$ cat config.mk
export PLATFORM = ihp-sg13g2
export DESIGN_NAME = dmem_arbiter_flat
export DESIGN_NICKNAME = d
export VERILOG_FILES = /design/src/rtl/dmem_arbiter_if.sv /design/src/rtl/dmem_arbiter.sv /design/src/flat_wrapper.sv
export SDC_FILE = /design/constraint.sdc
export NUM_CORES = 1
export LEC_CHECK = 0
export ABC_AREA = 1
export BUFFER_PORTS_ARGS = -buffer_cell sg13g2_buf_2
export CAP_MARGIN = 0
export CORE_MARGIN = 22
export CORE_UTILIZATION = 40
export DETAILED_ROUTE_END_ITERATION = 12
export HOLD_SLACK_MARGIN = 0.05
export PLACE_DENSITY = 0.71
export SYNTH_ARGS = -nofsm -noshare
export SYNTH_HDL_FRONTEND = slang
export SYNTH_SLANG_ARGS = --single-unit
$ cat constraint.sdc
create_clock -name clk -period 8.29 [get_ports clk]
set_input_delay 1.658 -clock clk [delete_from_list [all_inputs] [get_ports clk]]
set_output_delay 1.658 -clock clk [all_outputs]
set_load 0.05 [all_outputs]
$ cat src/rtl/dmem_arbiter_if.sv
// Requester, response and Data_Memory signals of the two-port data-memory arbiter.
// The arbiter uses the slave view; the requesters and memory model use the master view.
interface dmem_arbiter_if;
    // core requester
    logic        c_req;
    logic        c_we;
    logic [63:0] c_addr;
    logic [63:0] c_wdata;
    logic        c_gnt;
    logic        c_rvalid;
    logic [63:0] c_rdata;
    // loader requester
    logic        l_req;
    logic        l_we;
    logic [63:0] l_addr;
    logic [63:0] l_wdata;
    logic        l_gnt;
    logic        l_rvalid;
    logic [63:0] l_rdata;
    // Data_Memory side
    logic [63:0] m_addr;
    logic [63:0] m_wdata;
    logic        m_MemRead;
    logic        m_MemWrite;
    logic [63:0] m_rdata;
    // status
    logic        busy;

    modport slave (
        input  c_req, c_we, c_addr, c_wdata,
        input  l_req, l_we, l_addr, l_wdata,
        input  m_rdata,
        output c_gnt, c_rvalid, c_rdata,
        output l_gnt, l_rvalid, l_rdata,
        output m_addr, m_wdata, m_MemRead, m_MemWrite,
        output busy
    );

    modport master (
        output c_req, c_we, c_addr, c_wdata,
        output l_req, l_we, l_addr, l_wdata,
        output m_rdata,
        input  c_gnt, c_rvalid, c_rdata,
        input  l_gnt, l_rvalid, l_rdata,
        input  m_addr, m_wdata, m_MemRead, m_MemWrite,
        input  busy
    );
endinterface

$ cat src/rtl/dmem_arbiter.sv
// Two-requester (core, loader) arbiter in front of a single Data_Memory port.
// One transaction at a time: IDLE samples requests, ISSUE drives the memory
// strobe for one cycle, WAIT covers the memory latency for loads, RESP returns
// the load data. Ties are broken round-robin; every output is a flop.
module dmem_arbiter #(
    parameter int MEM_LAT = 1
) (
    input  logic           clk,
    input  logic           reset,
    dmem_arbiter_if.slave  bus
);

    typedef enum logic [1:0] {
        ST_IDLE  = 2'd0,
        ST_ISSUE = 2'd1,
        ST_WAIT  = 2'd2,
        ST_RESP  = 2'd3
    } state_e;

    // Counter start value for WAIT; unused when there is no latency.
    localparam logic [1:0] LAT_M1 = (MEM_LAT > 0) ? 2'(MEM_LAT - 1) : 2'd0;

    // Encoding of requester ids: 0 = core, 1 = loader.
    localparam logic ID_CORE   = 1'b0;
    localparam logic ID_LOADER = 1'b1;

    state_e      state_q, state_d;
    logic        win_q, win_d;       // id of the requester owning the transaction
    logic        we_q, we_d;
    logic [63:0] addr_q, addr_d;
    logic [63:0] wdata_q, wdata_d;
    logic [1:0]  cnt_q, cnt_d;
    logic        prio_q, prio_d;     // id that wins the next tie
    logic        arb_win_s;

    logic        c_gnt_q, c_gnt_d;
    logic        l_gnt_q, l_gnt_d;
    logic        c_rvalid_q, c_rvalid_d;
    logic        l_rvalid_q, l_rvalid_d;
    logic [63:0] c_rdata_q, c_rdata_d;
    logic [63:0] l_rdata_q, l_rdata_d;
    logic [63:0] m_addr_q, m_addr_d;
    logic [63:0] m_wdata_q, m_wdata_d;
    logic        m_rd_q, m_rd_d;
    logic        m_wr_q, m_wr_d;
    logic        busy_q, busy_d;

    // Pick the winner among the current requests; a tie goes to the priority holder.
    always_comb begin
        if (bus.c_req && bus.l_req) begin
            arb_win_s = prio_q;
        end else if (bus.l_req) begin
            arb_win_s = ID_LOADER;
        end else begin
            arb_win_s = ID_CORE;
        end
    end

    // Next-state and transaction-latch logic.
    always_comb begin
        state_d = state_q;
        win_d   = win_q;
        we_d    = we_q;
        addr_d  = addr_q;
        wdata_d = wdata_q;
        cnt_d   = cnt_q;
        prio_d  = prio_q;
        case (state_q)
            ST_IDLE: begin
                if (bus.c_req || bus.l_req) begin
                    state_d = ST_ISSUE;
                    win_d   = arb_win_s;
                    if (arb_win_s == ID_LOADER) begin
                        we_d    = bus.l_we;
                        addr_d  = bus.l_addr;
                        wdata_d = bus.l_wdata;
                    end else begin
                        we_d    = bus.c_we;
                        addr_d  = bus.c_addr;
                        wdata_d = bus.c_wdata;
                    end
                end else begin
                    state_d = ST_IDLE;
                end
            end
            ST_ISSUE: begin
                // The requester just served loses the next tie.
                prio_d = ~win_q;
                if (we_q) begin
                    state_d = ST_IDLE;
                end else if (MEM_LAT == 0) begin
                    state_d = ST_RESP;
                end else begin
                    state_d = ST_WAIT;
                    cnt_d   = LAT_M1;
                end
            end
            ST_WAIT: begin
                if (cnt_q == 2'd0) begin
                    state_d = ST_RESP;
                end else begin
                    cnt_d = cnt_q - 2'd1;
                end
            end
            ST_RESP: begin
                state_d = ST_IDLE;
            end
            default: begin
                state_d = ST_IDLE;
            end
        endcase
    end

    // Output values for the coming cycle, derived from the next state so they can be registered.
    always_comb begin
        c_gnt_d    = (state_d == ST_ISSUE) && (win_d == ID_CORE);
        l_gnt_d    = (state_d == ST_ISSUE) && (win_d == ID_LOADER);
        m_rd_d     = (state_d == ST_ISSUE) && !we_d;
        m_wr_d     = (state_d == ST_ISSUE) && we_d;
        c_rvalid_d = (state_d == ST_RESP) && (win_d == ID_CORE);
        l_rvalid_d = (state_d == ST_RESP) && (win_d == ID_LOADER);
        busy_d     = (state_d != ST_IDLE);
        if (state_d == ST_ISSUE) begin
            m_addr_d  = addr_d;
            m_wdata_d = wdata_d;
        end else begin
            m_addr_d  = m_addr_q;
            m_wdata_d = m_wdata_q;
        end
        // Entering RESP is the sampling point for memory read data.
        if (c_rvalid_d) begin
            c_rdata_d = bus.m_rdata;
        end else begin
            c_rdata_d = c_rdata_q;
        end
        if (l_rvalid_d) begin
            l_rdata_d = bus.m_rdata;
        end else begin
            l_rdata_d = l_rdata_q;
        end
    end

    // State register.
    always_ff @(posedge clk or posedge reset) begin
        if (reset) begin
            state_q <= ST_IDLE;
        end else begin
            state_q <= state_d;
        end
    end

    // Transaction latch, latency counter and round-robin pointer.
    always_ff @(posedge clk or posedge reset) begin
        if (reset) begin
            win_q   <= ID_CORE;
            we_q    <= 1'b0;
            addr_q  <= 64'd0;
            wdata_q <= 64'd0;
            cnt_q   <= 2'd0;
            prio_q  <= ID_CORE;
        end else begin
            win_q   <= win_d;
            we_q    <= we_d;
            addr_q  <= addr_d;
            wdata_q <= wdata_d;
            cnt_q   <= cnt_d;
            prio_q  <= prio_d;
        end
    end

    // Registered outputs.
    always_ff @(posedge clk or posedge reset) begin
        if (reset) begin
            c_gnt_q    <= 1'b0;
            l_gnt_q    <= 1'b0;
            c_rvalid_q <= 1'b0;
            l_rvalid_q <= 1'b0;
            c_rdata_q  <= 64'd0;
            l_rdata_q  <= 64'd0;
            m_addr_q   <= 64'd0;
            m_wdata_q  <= 64'd0;
            m_rd_q     <= 1'b0;
            m_wr_q     <= 1'b0;
            busy_q     <= 1'b0;
        end else begin
            c_gnt_q    <= c_gnt_d;
            l_gnt_q    <= l_gnt_d;
            c_rvalid_q <= c_rvalid_d;
            l_rvalid_q <= l_rvalid_d;
            c_rdata_q  <= c_rdata_d;
            l_rdata_q  <= l_rdata_d;
            m_addr_q   <= m_addr_d;
            m_wdata_q  <= m_wdata_d;
            m_rd_q     <= m_rd_d;
            m_wr_q     <= m_wr_d;
            busy_q     <= busy_d;
        end
    end

    assign bus.c_gnt      = c_gnt_q;
    assign bus.l_gnt      = l_gnt_q;
    assign bus.c_rvalid   = c_rvalid_q;
    assign bus.l_rvalid   = l_rvalid_q;
    assign bus.c_rdata    = c_rdata_q;
    assign bus.l_rdata    = l_rdata_q;
    assign bus.m_addr     = m_addr_q;
    assign bus.m_wdata    = m_wdata_q;
    assign bus.m_MemRead  = m_rd_q;
    assign bus.m_MemWrite = m_wr_q;
    assign bus.busy       = busy_q;

endmodule

$ cat src/flat_wrapper.sv
// flat-port wrapper written by rule: the top's interface ports become plain ports
module dmem_arbiter_flat 
#(
    parameter int MEM_LAT = 1
)
  (clk, reset, bus_c_req, bus_c_we, bus_c_addr, bus_c_wdata, bus_l_req, bus_l_we, bus_l_addr, bus_l_wdata, bus_m_rdata, bus_c_gnt, bus_c_rvalid, bus_c_rdata, bus_l_gnt, bus_l_rvalid, bus_l_rdata, bus_m_addr, bus_m_wdata, bus_m_MemRead, bus_m_MemWrite, bus_busy);
  dmem_arbiter_if bus_i ();
  input  logic clk;
  input  logic reset;
  input wire logic [$bits(bus_i.c_req)-1:0] bus_c_req;
  input wire logic [$bits(bus_i.c_we)-1:0] bus_c_we;
  input wire logic [$bits(bus_i.c_addr)-1:0] bus_c_addr;
  input wire logic [$bits(bus_i.c_wdata)-1:0] bus_c_wdata;
  input wire logic [$bits(bus_i.l_req)-1:0] bus_l_req;
  input wire logic [$bits(bus_i.l_we)-1:0] bus_l_we;
  input wire logic [$bits(bus_i.l_addr)-1:0] bus_l_addr;
  input wire logic [$bits(bus_i.l_wdata)-1:0] bus_l_wdata;
  input wire logic [$bits(bus_i.m_rdata)-1:0] bus_m_rdata;
  output wire logic [$bits(bus_i.c_gnt)-1:0] bus_c_gnt;
  output wire logic [$bits(bus_i.c_rvalid)-1:0] bus_c_rvalid;
  output wire logic [$bits(bus_i.c_rdata)-1:0] bus_c_rdata;
  output wire logic [$bits(bus_i.l_gnt)-1:0] bus_l_gnt;
  output wire logic [$bits(bus_i.l_rvalid)-1:0] bus_l_rvalid;
  output wire logic [$bits(bus_i.l_rdata)-1:0] bus_l_rdata;
  output wire logic [$bits(bus_i.m_addr)-1:0] bus_m_addr;
  output wire logic [$bits(bus_i.m_wdata)-1:0] bus_m_wdata;
  output wire logic [$bits(bus_i.m_MemRead)-1:0] bus_m_MemRead;
  output wire logic [$bits(bus_i.m_MemWrite)-1:0] bus_m_MemWrite;
  output wire logic [$bits(bus_i.busy)-1:0] bus_busy;
  assign bus_i.c_req = bus_c_req;
  assign bus_i.c_we = bus_c_we;
  assign bus_i.c_addr = bus_c_addr;
  assign bus_i.c_wdata = bus_c_wdata;
  assign bus_i.l_req = bus_l_req;
  assign bus_i.l_we = bus_l_we;
  assign bus_i.l_addr = bus_l_addr;
  assign bus_i.l_wdata = bus_l_wdata;
  assign bus_i.m_rdata = bus_m_rdata;
  assign bus_c_gnt = bus_i.c_gnt;
  assign bus_c_rvalid = bus_i.c_rvalid;
  assign bus_c_rdata = bus_i.c_rdata;
  assign bus_l_gnt = bus_i.l_gnt;
  assign bus_l_rvalid = bus_i.l_rvalid;
  assign bus_l_rdata = bus_i.l_rdata;
  assign bus_m_addr = bus_i.m_addr;
  assign bus_m_wdata = bus_i.m_wdata;
  assign bus_m_MemRead = bus_i.m_MemRead;
  assign bus_m_MemWrite = bus_i.m_MemWrite;
  assign bus_busy = bus_i.busy;
  dmem_arbiter #(.MEM_LAT(MEM_LAT)) u_core (.clk(clk), .reset(reset), .bus(bus_i));
endmodule
==> results.sh, run 1 <==
export IMPL_status="completed"
export IMPL_layout_common_cells="588 x buf_2, 270 x dfrbpq_1, 256 x nor2_1"
export IMPL_slowest_delay_ns=0.28
export IMPL_dpl_worst_slack_ns=4.597
export IMPL_numPortBuffers=588
export IMPL_rows=65
export IMPL_cp_max_fo=8
export IMPL_skew_ns=0.01166
export IMPL_htreeDepth=3
export IMPL_r2r_start="u_core.state_q[1]"
export IMPL_pwr_share_clk=0.176
export IMPL_syn_num_nets=1762
export IMPL_routed_wl_mm=69.01
export IMPL_antenna_left=0
export IMPL_clk_pin_slew_ns=0.03
export IMPL_r2r_cells=11
export IMPL_layout_cells_most_common="buf_2"
export IMPL_synth_warnings=1
export IMPL_multi_input_area_mm2=0.009582
export IMPL_yosysSeqAreaShare=0.5343
export IMPL_drt_first_pass_iters=5
export IMPL_period_needed_ns=3.376
export IMPL_final_cells=2142
export IMPL_initialDrtViolationCount=628
export IMPL_tightest_slew_ns=0.3645
export IMPL_cts_hold_buf=0
export IMPL_r2r_end="u_core.bus.c_rdata[13]"
export IMPL_globalRouteTotalUtil=0.1012
export IMPL_area_growth_pct=27.20
export IMPL_synth_cells=1436
export IMPL_fillers=3498
export IMPL_switching_share=0.3796
export IMPL_pwr_share_seq=0.427
export IMPL_setup_violations=0
export IMPL_drc_errors=0
export IMPL_critPathSlowestCell="buf_1"
export IMPL_p_comb_frac=0.397
export IMPL_hp_start="u_core.win_q"
export IMPL_cts_resized=0
export IMPL_grt_start_max_net_pins=9
export IMPL_ir_drop_uv=8161
export IMPL_synth_area_mm2=0.02475
export IMPL_r2r_slack_ns=6.15
export IMPL_ys_types=23
export IMPL_diodes=0
export IMPL_endpoint_kind="flip-flop"
export IMPL_grt_pass1_vias=12598
export IMPL_cts_tree="done"
export IMPL_synth_seq_cells=270
export IMPL_crit_required_ns=8.48
export IMPL_gp_congestion=0.6101
export IMPL_drv_slew=0
export IMPL_p_per_area_mw_per_mm2=212.6
export IMPL_cts_root_buf="buf_8"
export IMPL_via_per_inst=5.613
export IMPL_hold_path_endpoint="u_core.prio_q"
export IMPL_rsz0062_at_grt="no"
export IMPL_maxCapViolCount=0
export IMPL_coreArea_mm2=0.06109
export IMPL_die_y_um=292.8
export IMPL_internal_power_mw=4.151
export IMPL_clk_path_buf_depth=3
export IMPL_dpl_hpwl_mm=58.05
export IMPL_regArea_mm2=0.01323
export IMPL_place_area_mm2=0.02945
export IMPL_die_area_mm2=0.08571
export IMPL_hold_depth=1
export IMPL_layout_drive_gt1_share=0.4192
export IMPL_final_nets=2463
export IMPL_avgSynthCellArea_um2=17.24
export IMPL_grt_pass1_wl_mm=98.22
export IMPL_insertion_delay_ns=0.30
export IMPL_p_leak_nw=2078
export IMPL_cts_made_buffers=43
export IMPL_initial_core_util=0.4052
export IMPL_fmax_ghz=0.2962
export IMPL_hp_class="reg -> reg"
export IMPL_crit_top_cell="buf_1"
export IMPL_finalSetupTns_ns=0
export IMPL_antenna_found_initial=0
export IMPL_tapCellCount=0
export IMPL_startpoint_type="primary input"
export IMPL_setup_ws_ns=4.914
export IMPL_critPathKind="in -> reg"
export IMPL_postCtsSetupRepairBufs=0
export IMPL_arrival_ns=3.56
export IMPL_finalHoldViolCount=0
export IMPL_finalInstanceArea_mm2=0.03149
export IMPL_via_count=12024
export IMPL_switching_power_mw=2.541
export IMPL_clock_sinks=270
export IMPL_die_w_um=292.8
export IMPL_path_cells="buf_2, inv_1, nand2_1, nand2_2, buf_1, nand2_2, nand3_1, buf_1, buf_1, buf_1, buf_1, nand2_2, nand2_1"
export IMPL_slew_headroom=0.8546
export IMPL_overflow=0
export IMPL_ioPinCount=589
export IMPL_period_share=0.4072
export IMPL_dp_cells=2092
export IMPL_wl_per_cell_um=32.22
export IMPL_drv_fanout=0
-- power by group through the flow --
stage	combinational, mW	clock, mW	sequential (mW)
CTS	2.67	1.18	2.86
global placement	2.63	0	2.86
floorplan	1.02	0	3.80
global route	2.83	1.23	2.90
detailed placement	2.66	0	2.87
finish	2.66	1.18	2.86
-- worst max path at each step --
stage,from,to,cells after the start
3_5_place_dp,bus_l_req,u_core.bus.c_rdata[14],13
6_report,bus_l_req,u_core.bus.c_rdata[13],13
4_1_cts,reset,u_core.bus.c_rdata[19],9
5_1_grt,bus_c_req,u_core.bus.c_rdata[13],13
3_3_place_gp,bus_l_req,u_core.bus.c_rdata[8],13
2_1_floorplan,reset,u_core.bus.busy,1
-- state kept, by name (all words and copies together) (netlist names) --
name                   count
u_core.bus.busy            1
u_core.bus.c_gnt           1
u_core.bus.c_rdata        64
u_core.bus.c_rvalid        1
u_core.bus.l_gnt           1
u_core.bus.l_rdata        64
u_core.bus.l_rvalid        1
u_core.bus.m_MemRead       1
u_core.bus.m_MemWrite      1
u_core.bus.m_addr         64
u_core.bus.m_wdata        64
u_core.cnt_q               2
u_core.prio_q              1
u_core.state_q             2
u_core.we_q                1
u_core.win_q               1
-- cell families (layout without fill, tap and decap cells) --
kind of cell	Yosys count	after routing	share of synthesized area
simple gates	1050	1050	0.3864
flops	270	270	0.5343
buf+inv	114	820	0.07858
compound gates	2	2	0.0007330
-- final cells by class --
class,count,share of cell area
clock buffers,49,0.06437
clock inverters,1,0.0002305
inverters,13,0.002651
multi-input cells,1052,0.3043
flip-flops and latches,270,0.4201
repair buffers,757,0.2084
-- per-layer routing --
metal   wire (um)  GRT usage  up-vias
Metal5          0          0        -
Metal2      37950     0.2598     5713
Metal4       1782   0.003029        0
Metal1          -          -     6127
Metal3      29280     0.1536      184
-- Yosys cell counts (all sizes together) --
| cell | count | share of area |
|---|---|---|
| a21oi | 1 | 0.00037 |
| buf | 101 | 0.075 |
| dfrbpq | 270 | 0.53 |
| inv | 13 | 0.0034 |
| nand2 | 402 | 0.14 |
| nand2b | 252 | 0.11 |
| nand3 | 70 | 0.026 |
| nand4 | 64 | 0.028 |
| nor2 | 257 | 0.075 |
| nor2b | 2 | 0.00088 |
| nor3 | 3 | 0.0014 |
| o21ai | 1 | 0.00037 |
-- stage by stage --
step	hold WS (ns)	total power [mW]	utilization
after floorplan	0.2605	4.822	-
after global routing	0.2919	6.958	0.5154
after detailed placement	0.2780	5.529	0.4821
after CTS	0.2758	6.714	0.5154
final	0.2771	6.693	0.5154
after global placement	0.2747	5.486	0.4821
-- worst max-delay path: cells and delay by family --
family / cells / cell delay (ns)
buf+inv: 7 / 1.29
simple gates: 6 / 0.61
No activity file was read; power rests on OpenSTA's default activity.
==> run 2, diff against run 1 <==
- ABC_AREA: 1 -> 0
- clock period: 8.29 -> 3.5 ns (I/O delays scaled with it)
==> run 2 against run 1 <==
Clock-buffer cell count stayed put; global-route usage is 0.39 points higher; cell area is 2.8% lower; wire length is 0.35% higher; cell count is 17% lower; die area is 2.1% lower; critical path depth is 3 lower; flip-flop and latch count stayed put; utilization hardly changed; clock skew is 0.0016 ns higher; via count is 7.9% lower.
==> results.sh, run 2 <==
export IMPL_rows=64
export IMPL_layout_cells_most_common="buf_2"
export IMPL_syn_num_nets=1390
export IMPL_fillers=3221
export IMPL_ys_types=30
export IMPL_die_y_um=289.7
export IMPL_cts_resized=0
export IMPL_area_growth_pct=26.77
export IMPL_postCtsSetupRepairBufs=0
export IMPL_p_comb_frac=0.397
export IMPL_p_leak_nw=2031
export IMPL_numPortBuffers=588
export IMPL_slew_headroom=0.7225
export IMPL_status="completed"
export IMPL_r2r_slack_ns=1.73
export IMPL_hp_class="reg -> reg"
export IMPL_switching_power_mw=5.734
export IMPL_utilization=0.5158
export IMPL_pwr_share_seq=0.427
export IMPL_ir_drop_uv=5345
export IMPL_yosysSeqAreaShare=0.5479
export IMPL_clk_pin_slew_ns=0.03
export IMPL_synthFlopType="dfrbpq_1"
export IMPL_clk_path_buf_depth=3
export IMPL_initialDrtViolationCount=739
export IMPL_synth_warnings=1
export IMPL_drv_slew=0
export IMPL_fmax_ghz=0.5305
export IMPL_drv_fanout=0
export IMPL_endpoint="u_core.bus.m_wdata[0]"
export IMPL_maxCapViolCount=0
export IMPL_via_count=11072
export IMPL_synth_top_area_frac=0.5479
export IMPL_synth_area_mm2=0.02414
export IMPL_drc_errors=0
export IMPL_synth_cells=1064
export IMPL_period_share=0.5386
export IMPL_ioPinCount=589
export IMPL_drt_first_pass_iters=5
export IMPL_overflow=0
export IMPL_tightest_slew_ns=0.6958
export IMPL_cts_hold_buf=0
export IMPL_via_per_inst=6.224
export IMPL_r2r_cells=5
export IMPL_antenna_left=0
export IMPL_cp_startpoint="bus_c_req"
export IMPL_period_needed_ns=1.885
export IMPL_skew_ns=0.01328
export IMPL_final_nets=2100
export IMPL_synth_commonest_cells="270 x dfrbpq_1, 130 x inv_1, 128 x mux2_1, 127 x a221oi_1, 127 x nor2b_1"
export IMPL_cp_max_fo=6
export IMPL_yosysMostFrequentCell="dfrbpq_1"
export IMPL_rsz0062_at_grt="no"
export IMPL_cts_root_buf="buf_8"
export IMPL_grt_start_max_net_pins=9
export IMPL_r2r_end="u_core.bus.l_rdata[57]"
export IMPL_r2r_start="u_core.state_q[0]"
export IMPL_insertion_delay_ns=0.31
export IMPL_critPathKind="in -> reg"
export IMPL_diodes=0
export IMPL_coreArea_mm2=0.05934
export IMPL_internal_power_mw=10.09
export IMPL_finalHoldViolCount=0
export IMPL_synth_largest_area_cell="dfrbpq_1"
export IMPL_routed_wl_mm=69.26
export IMPL_switching_share=0.3623
export IMPL_endpoint_kind="flip-flop"
export IMPL_synthTopCellsByArea="dfrbpq_1 55%, mux2_1 9.6%, a221oi_1 7.6%"
export IMPL_globalRouteTotalUtil=0.1051
export IMPL_tapCellCount=0
export IMPL_cts_tree="done"
export IMPL_die_area_mm2=0.08391
export IMPL_power_total_mw=15.82
export IMPL_startpoint_type="primary input"
export IMPL_pwr_share_clk=0.177
export IMPL_avgSynthCellArea_um2=22.69
export IMPL_htreeDepth=3
export IMPL_grt_pass1_wl_mm=99.14
export IMPL_grt_pass1_vias=12271
export IMPL_finalSetupTns_ns=0
export IMPL_antenna_found_initial=0
export IMPL_layout_drive_gt1_share=0.4064
export IMPL_dpl_hpwl_mm=58.16
export IMPL_initial_core_util=0.4069
export IMPL_cts_made_buffers=43
export IMPL_synth_seq_cells=270
export IMPL_die_w_um=289.7
export IMPL_arrival_ns=2.06
export IMPL_clock_sinks=270
export IMPL_setup_violations=0
export IMPL_p_per_area_mw_per_mm2=517.0
export IMPL_layout_common_cells="590 x buf_2, 270 x dfrbpq_1, 189 x buf_1"
export IMPL_wl_per_cell_um=38.93
export IMPL_gp_congestion=0.6539
export IMPL_hold_depth=2
export IMPL_crit_required_ns=3.67
run 2: cell count changes in the layout (fill, tap and decap cells not counted), sizes merged, moves of 126 or more:
cell    before  now
a221oi       0  127
mux2         0  128
nand2      402    5
nand2b     252    4
nor2       257    5
nor2b        2  128
nor4         0  126
run 2: metal layers:
metal | wire [um] | GRT usage | vias to the layer above
Metal1 | - | - | 5472
Metal2 | 32450 | 0.2321 | 5365
Metal3 | 35050 | 0.1890 | 233
Metal4 | 1727 | 0.003069 | 2
Metal5 | 26 | 0 | -
run 2: per-stage QoR:
step,setup slack [ns],cells,cell area [um2],hold slack (ns)
finish,1.615,1779,30610,0.3025
CTS,1.614,1779,30610,0.3024
detailed placement,1.255,1729,28570,0.2953
global route,1.503,1779,30610,0.3074
floorplan,0.2866,1064,24140,0.2937
global placement,1.325,1729,28570,0.2912
run 2: how the worst min path moves through the flow:
stage,from,to,slack (ns)
floorplan,u_core.we_q,u_core.cnt_q[1],0.29
global placement,u_core.bus.m_addr[22],u_core.bus.m_addr[22],0.29
detailed placement,u_core.bus.m_addr[24],u_core.bus.m_addr[24],0.30
CTS,u_core.bus.m_addr[61],u_core.bus.m_addr[61],0.30
global route,u_core.bus.m_wdata[39],u_core.bus.m_wdata[39],0.31
finish,u_core.bus.m_addr[26],u_core.bus.m_addr[26],0.30
run 2: layout make-up:
cell class | count | area, um2 | share of cell area
Sequential cell | 270 | 13230 | 0.4322
Multi-Input combinational cell | 549 | 7904 | 0.2582
Timing Repair Buffer | 779 | 6724 | 0.2197
Clock buffer | 49 | 2027 | 0.06622
Inverter | 131 | 716.7 | 0.02342
Clock inverter | 1 | 7.258 | 0.0002371
run 2: power groups by stage:
stage / Combinational [mW] / Sequential (mW) / Clock, mW
2_1_floorplan: 2.65 / 9.03 / 0
3_3_place_gp: 6.22 / 6.75 / 0
3_5_place_dp: 6.29 / 6.76 / 0
4_1_cts: 6.30 / 6.75 / 2.82
5_1_grt: 6.61 / 6.86 / 2.93
6_report: 6.28 / 6.75 / 2.79
run 2: kinds of logic (layout without fill, tap and decap cells):
group | Yosys count | count (layout) | synth area share
and+or+nand+nor | 285 | 285 | 0.1513
DFF | 270 | 270 | 0.5479
buffers and inverters | 245 | 960 | 0.1248
AOI/OAI and AO/OA | 136 | 136 | 0.07989
muxes | 128 | 128 | 0.09620
run 2: critical path: stages:
cell and delay (ns):
buf_2 0.08, buf_1 0.10, nor2_2 0.10, nand2b_2 0.15
buf_1 0.16, buf_1 0.17, buf_1 0.17, buf_1 0.15
buf_1 0.15, a221oi_1 0.10
==> run 3, diff against run 2 <==
- PLACE_DENSITY: 0.71 -> 0.74
- clock period: 3.5 -> 1.7 ns (I/O delays scaled with it)
==> run 3 against run 2 <==
Clock-buffer cell count unchanged; sequential power is 110% higher; cell count rose by 1.8%; total power up 110%; critical path depth decreased by 3; worst setup slack worse by 1.4 ns; wire length fell by 0.16%; clock skew decreased by 0.0019 ns; die area unchanged; utilization grew 0.95 points.
==> results.sh, run 3 (synthesized netlist as in run 2, its figures left out) <==
export IMPL_clock_sinks=270
export IMPL_cts_made_buffers=43
export IMPL_clk_pin_slew_ns=0.03
export IMPL_die_y_um=289.7
export IMPL_status="completed"
export IMPL_cts_tree="done"
export IMPL_p_comb_frac=0.404
export IMPL_slew_headroom=0.8710
export IMPL_tapCellCount=0
export IMPL_fillers=3138
export IMPL_diodes=0
export IMPL_endpoint_kind="flip-flop"
export IMPL_cts_root_buf="buf_8"
export IMPL_r2r_end="u_core.bus.m_addr[38]"
export IMPL_crit_top_cell="buf_1"
export IMPL_power_total_mw=32.89
export IMPL_setup_ws_ns=0.2439
export IMPL_layout_drive_gt1_share=0.4268
export IMPL_final_nets=2132
export IMPL_multi_input_area_mm2=0.007904
export IMPL_antenna_found_initial=0
export IMPL_period_needed_ns=1.456
export IMPL_r2r_slack_ns=0.24
export IMPL_drv_slew=0
export IMPL_cts_hold_buf=0
export IMPL_ioPinCount=589
export IMPL_endpoint="u_core.bus.m_addr[38]"
export IMPL_path_depth=7
export IMPL_startpoint_type="flip-flop"
export IMPL_die_w_um=289.7
export IMPL_switching_share=0.3603
export IMPL_via_count=11069
export IMPL_rsz0062_at_grt="no"
export IMPL_grt_pass1_vias=12270
export IMPL_grt_pass1_wl_mm=98.96
export IMPL_cp_max_fo=8
export IMPL_utilization=0.5253
export IMPL_drv_fanout=0
export IMPL_finalHoldViolCount=0
export IMPL_p_per_area_mw_per_mm2=1055
export IMPL_ir_drop_uv=12540
export IMPL_setup_violations=0
export IMPL_overflow=0
export IMPL_period_share=0.8565
export IMPL_antenna_left=0
export IMPL_pwr_share_clk=0.172
export IMPL_dpl_hpwl_mm=58.24
export IMPL_tightest_slew_ns=0.3235
export IMPL_crit_family="buffers and inverters"
export IMPL_layout_common_cells="618 x buf_2, 270 x dfrbpq_1, 171 x buf_1"
export IMPL_cts_resized=0
export IMPL_postCtsSetupRepairBufs=0
export IMPL_r2r_start="u_core.prio_q"
export IMPL_via_per_inst=6.112
export IMPL_fmax_ghz=0.6868
export IMPL_drc_errors=0
export IMPL_hp_class="in -> reg"
export IMPL_layout_cells_most_common="buf_2"
export IMPL_routed_wl_mm=69.15
export IMPL_switching_power_mw=11.85
export IMPL_finalInstanceArea_mm2=0.03117
export IMPL_r2r_cells=7
export IMPL_wl_metal4_mm=1.938
export IMPL_numPortBuffers=588
export IMPL_drt_first_pass_iters=4
export IMPL_worst_path_buf_inv=4
export IMPL_clk_path_buf_depth=3
export IMPL_dpl_worst_slack_ns=-0.03753
export IMPL_grt_start_max_net_pins=9
export IMPL_insertion_delay_ns=0.31
export IMPL_critPathKind="reg -> reg"
export IMPL_globalRouteTotalUtil=0.1048
export IMPL_cp_startpoint="u_core.prio_q"
export IMPL_drt_metal2_wl_mm=32.75
export IMPL_gp_congestion=0.6556
export IMPL_arrival_ns=1.61
export IMPL_p_leak_nw=2019
export IMPL_hold_depth=2
export IMPL_wl_per_cell_um=38.18
export IMPL_skew_ns=0.01140
export IMPL_critPathSlowestCell="buf_1"
export IMPL_initialDrtViolationCount=721
export IMPL_area_growth_pct=29.10
export IMPL_crit_required_ns=1.85
export IMPL_initial_core_util=0.4069
export IMPL_coreArea_mm2=0.05934
export IMPL_pwr_share_seq=0.424
export IMPL_metal3_length_mm=34.43
export IMPL_htreeDepth=3
export IMPL_rows=64
export IMPL_regArea_mm2=0.01323
export IMPL_slowest_delay_ns=0.25
export IMPL_die_area_mm2=0.08391
export IMPL_path_cells="nor2b_2, buf_8, buf_1, buf_1, buf_1, nor4_1, a221oi_1"
export IMPL_place_area_mm2=0.02913
export IMPL_maxCapViolCount=0
export IMPL_internal_power_mw=21.04
==> run 3: cell count changes in the layout (fill, tap and decap cells not counted) <==
cell	change
inv_8	+1
buf_8	+12
buf_2	+28
buf_1	-18
buf_4	+10
inv_2	-1
==> run 3: final cells by class <==
| cell class | count | share of cell area |
|---|---|---|
| repair buffers | 811 | 0.2334 |
| inverters | 131 | 0.02334 |
| clock inverters | 1 | 0.0002329 |
| clock buffers | 49 | 0.06502 |
| multi-input cells | 549 | 0.2536 |
| flip-flops and latches | 270 | 0.4244 |
==> run 3: worst min path at each step <==
stage | startpoint | to
2_1_floorplan | u_core.we_q | u_core.cnt_q[1]
3_3_place_gp | u_core.bus.m_wdata[0] | u_core.bus.m_wdata[0]
3_5_place_dp | u_core.bus.m_wdata[47] | u_core.bus.m_wdata[47]
4_1_cts | bus_m_rdata[36] | u_core.bus.c_rdata[36]
5_1_grt | bus_m_rdata[36] | u_core.bus.c_rdata[36]
6_report | bus_m_rdata[10] | u_core.bus.l_rdata[10]
==> run 3: power groups by stage <==
| stage | clock, mW | sequential [mW] | combinational [mW] |
|---|---|---|---|
| 2_1_floorplan | 0 | 18.5 | 5.46 |
| 3_3_place_gp | 0 | 13.9 | 13.1 |
| 3_5_place_dp | 0 | 13.9 | 13.3 |
| 4_1_cts | 5.71 | 13.9 | 13.3 |
| 5_1_grt | 5.94 | 14.1 | 14.0 |
| 6_report | 5.67 | 13.9 | 13.3 |
==> run 3: metal layers <==
layer | track usage | vias up | share of wire
Metal1 | - | 5544 | -
Metal3 | 0.1874 | 225 | 0.50
Metal2 | 0.2299 | 5296 | 0.47
Metal5 | 0 | - | 0.00039
Metal4 | 0.005883 | 4 | 0.028
==> run 3: metrics by stage <==
stage | TNS [ns] | hold WS [ns] | cells
6_report | 0 | 0.2384 | 1811
3_3_place_gp | 0 | 0.2899 | 1759
3_5_place_dp | -0.04312 | 0.2948 | 1761
4_1_cts | 0 | 0.2029 | 1811
5_1_grt | 0 | 0.1958 | 1811
2_1_floorplan | 0 | 0.2937 | 1064
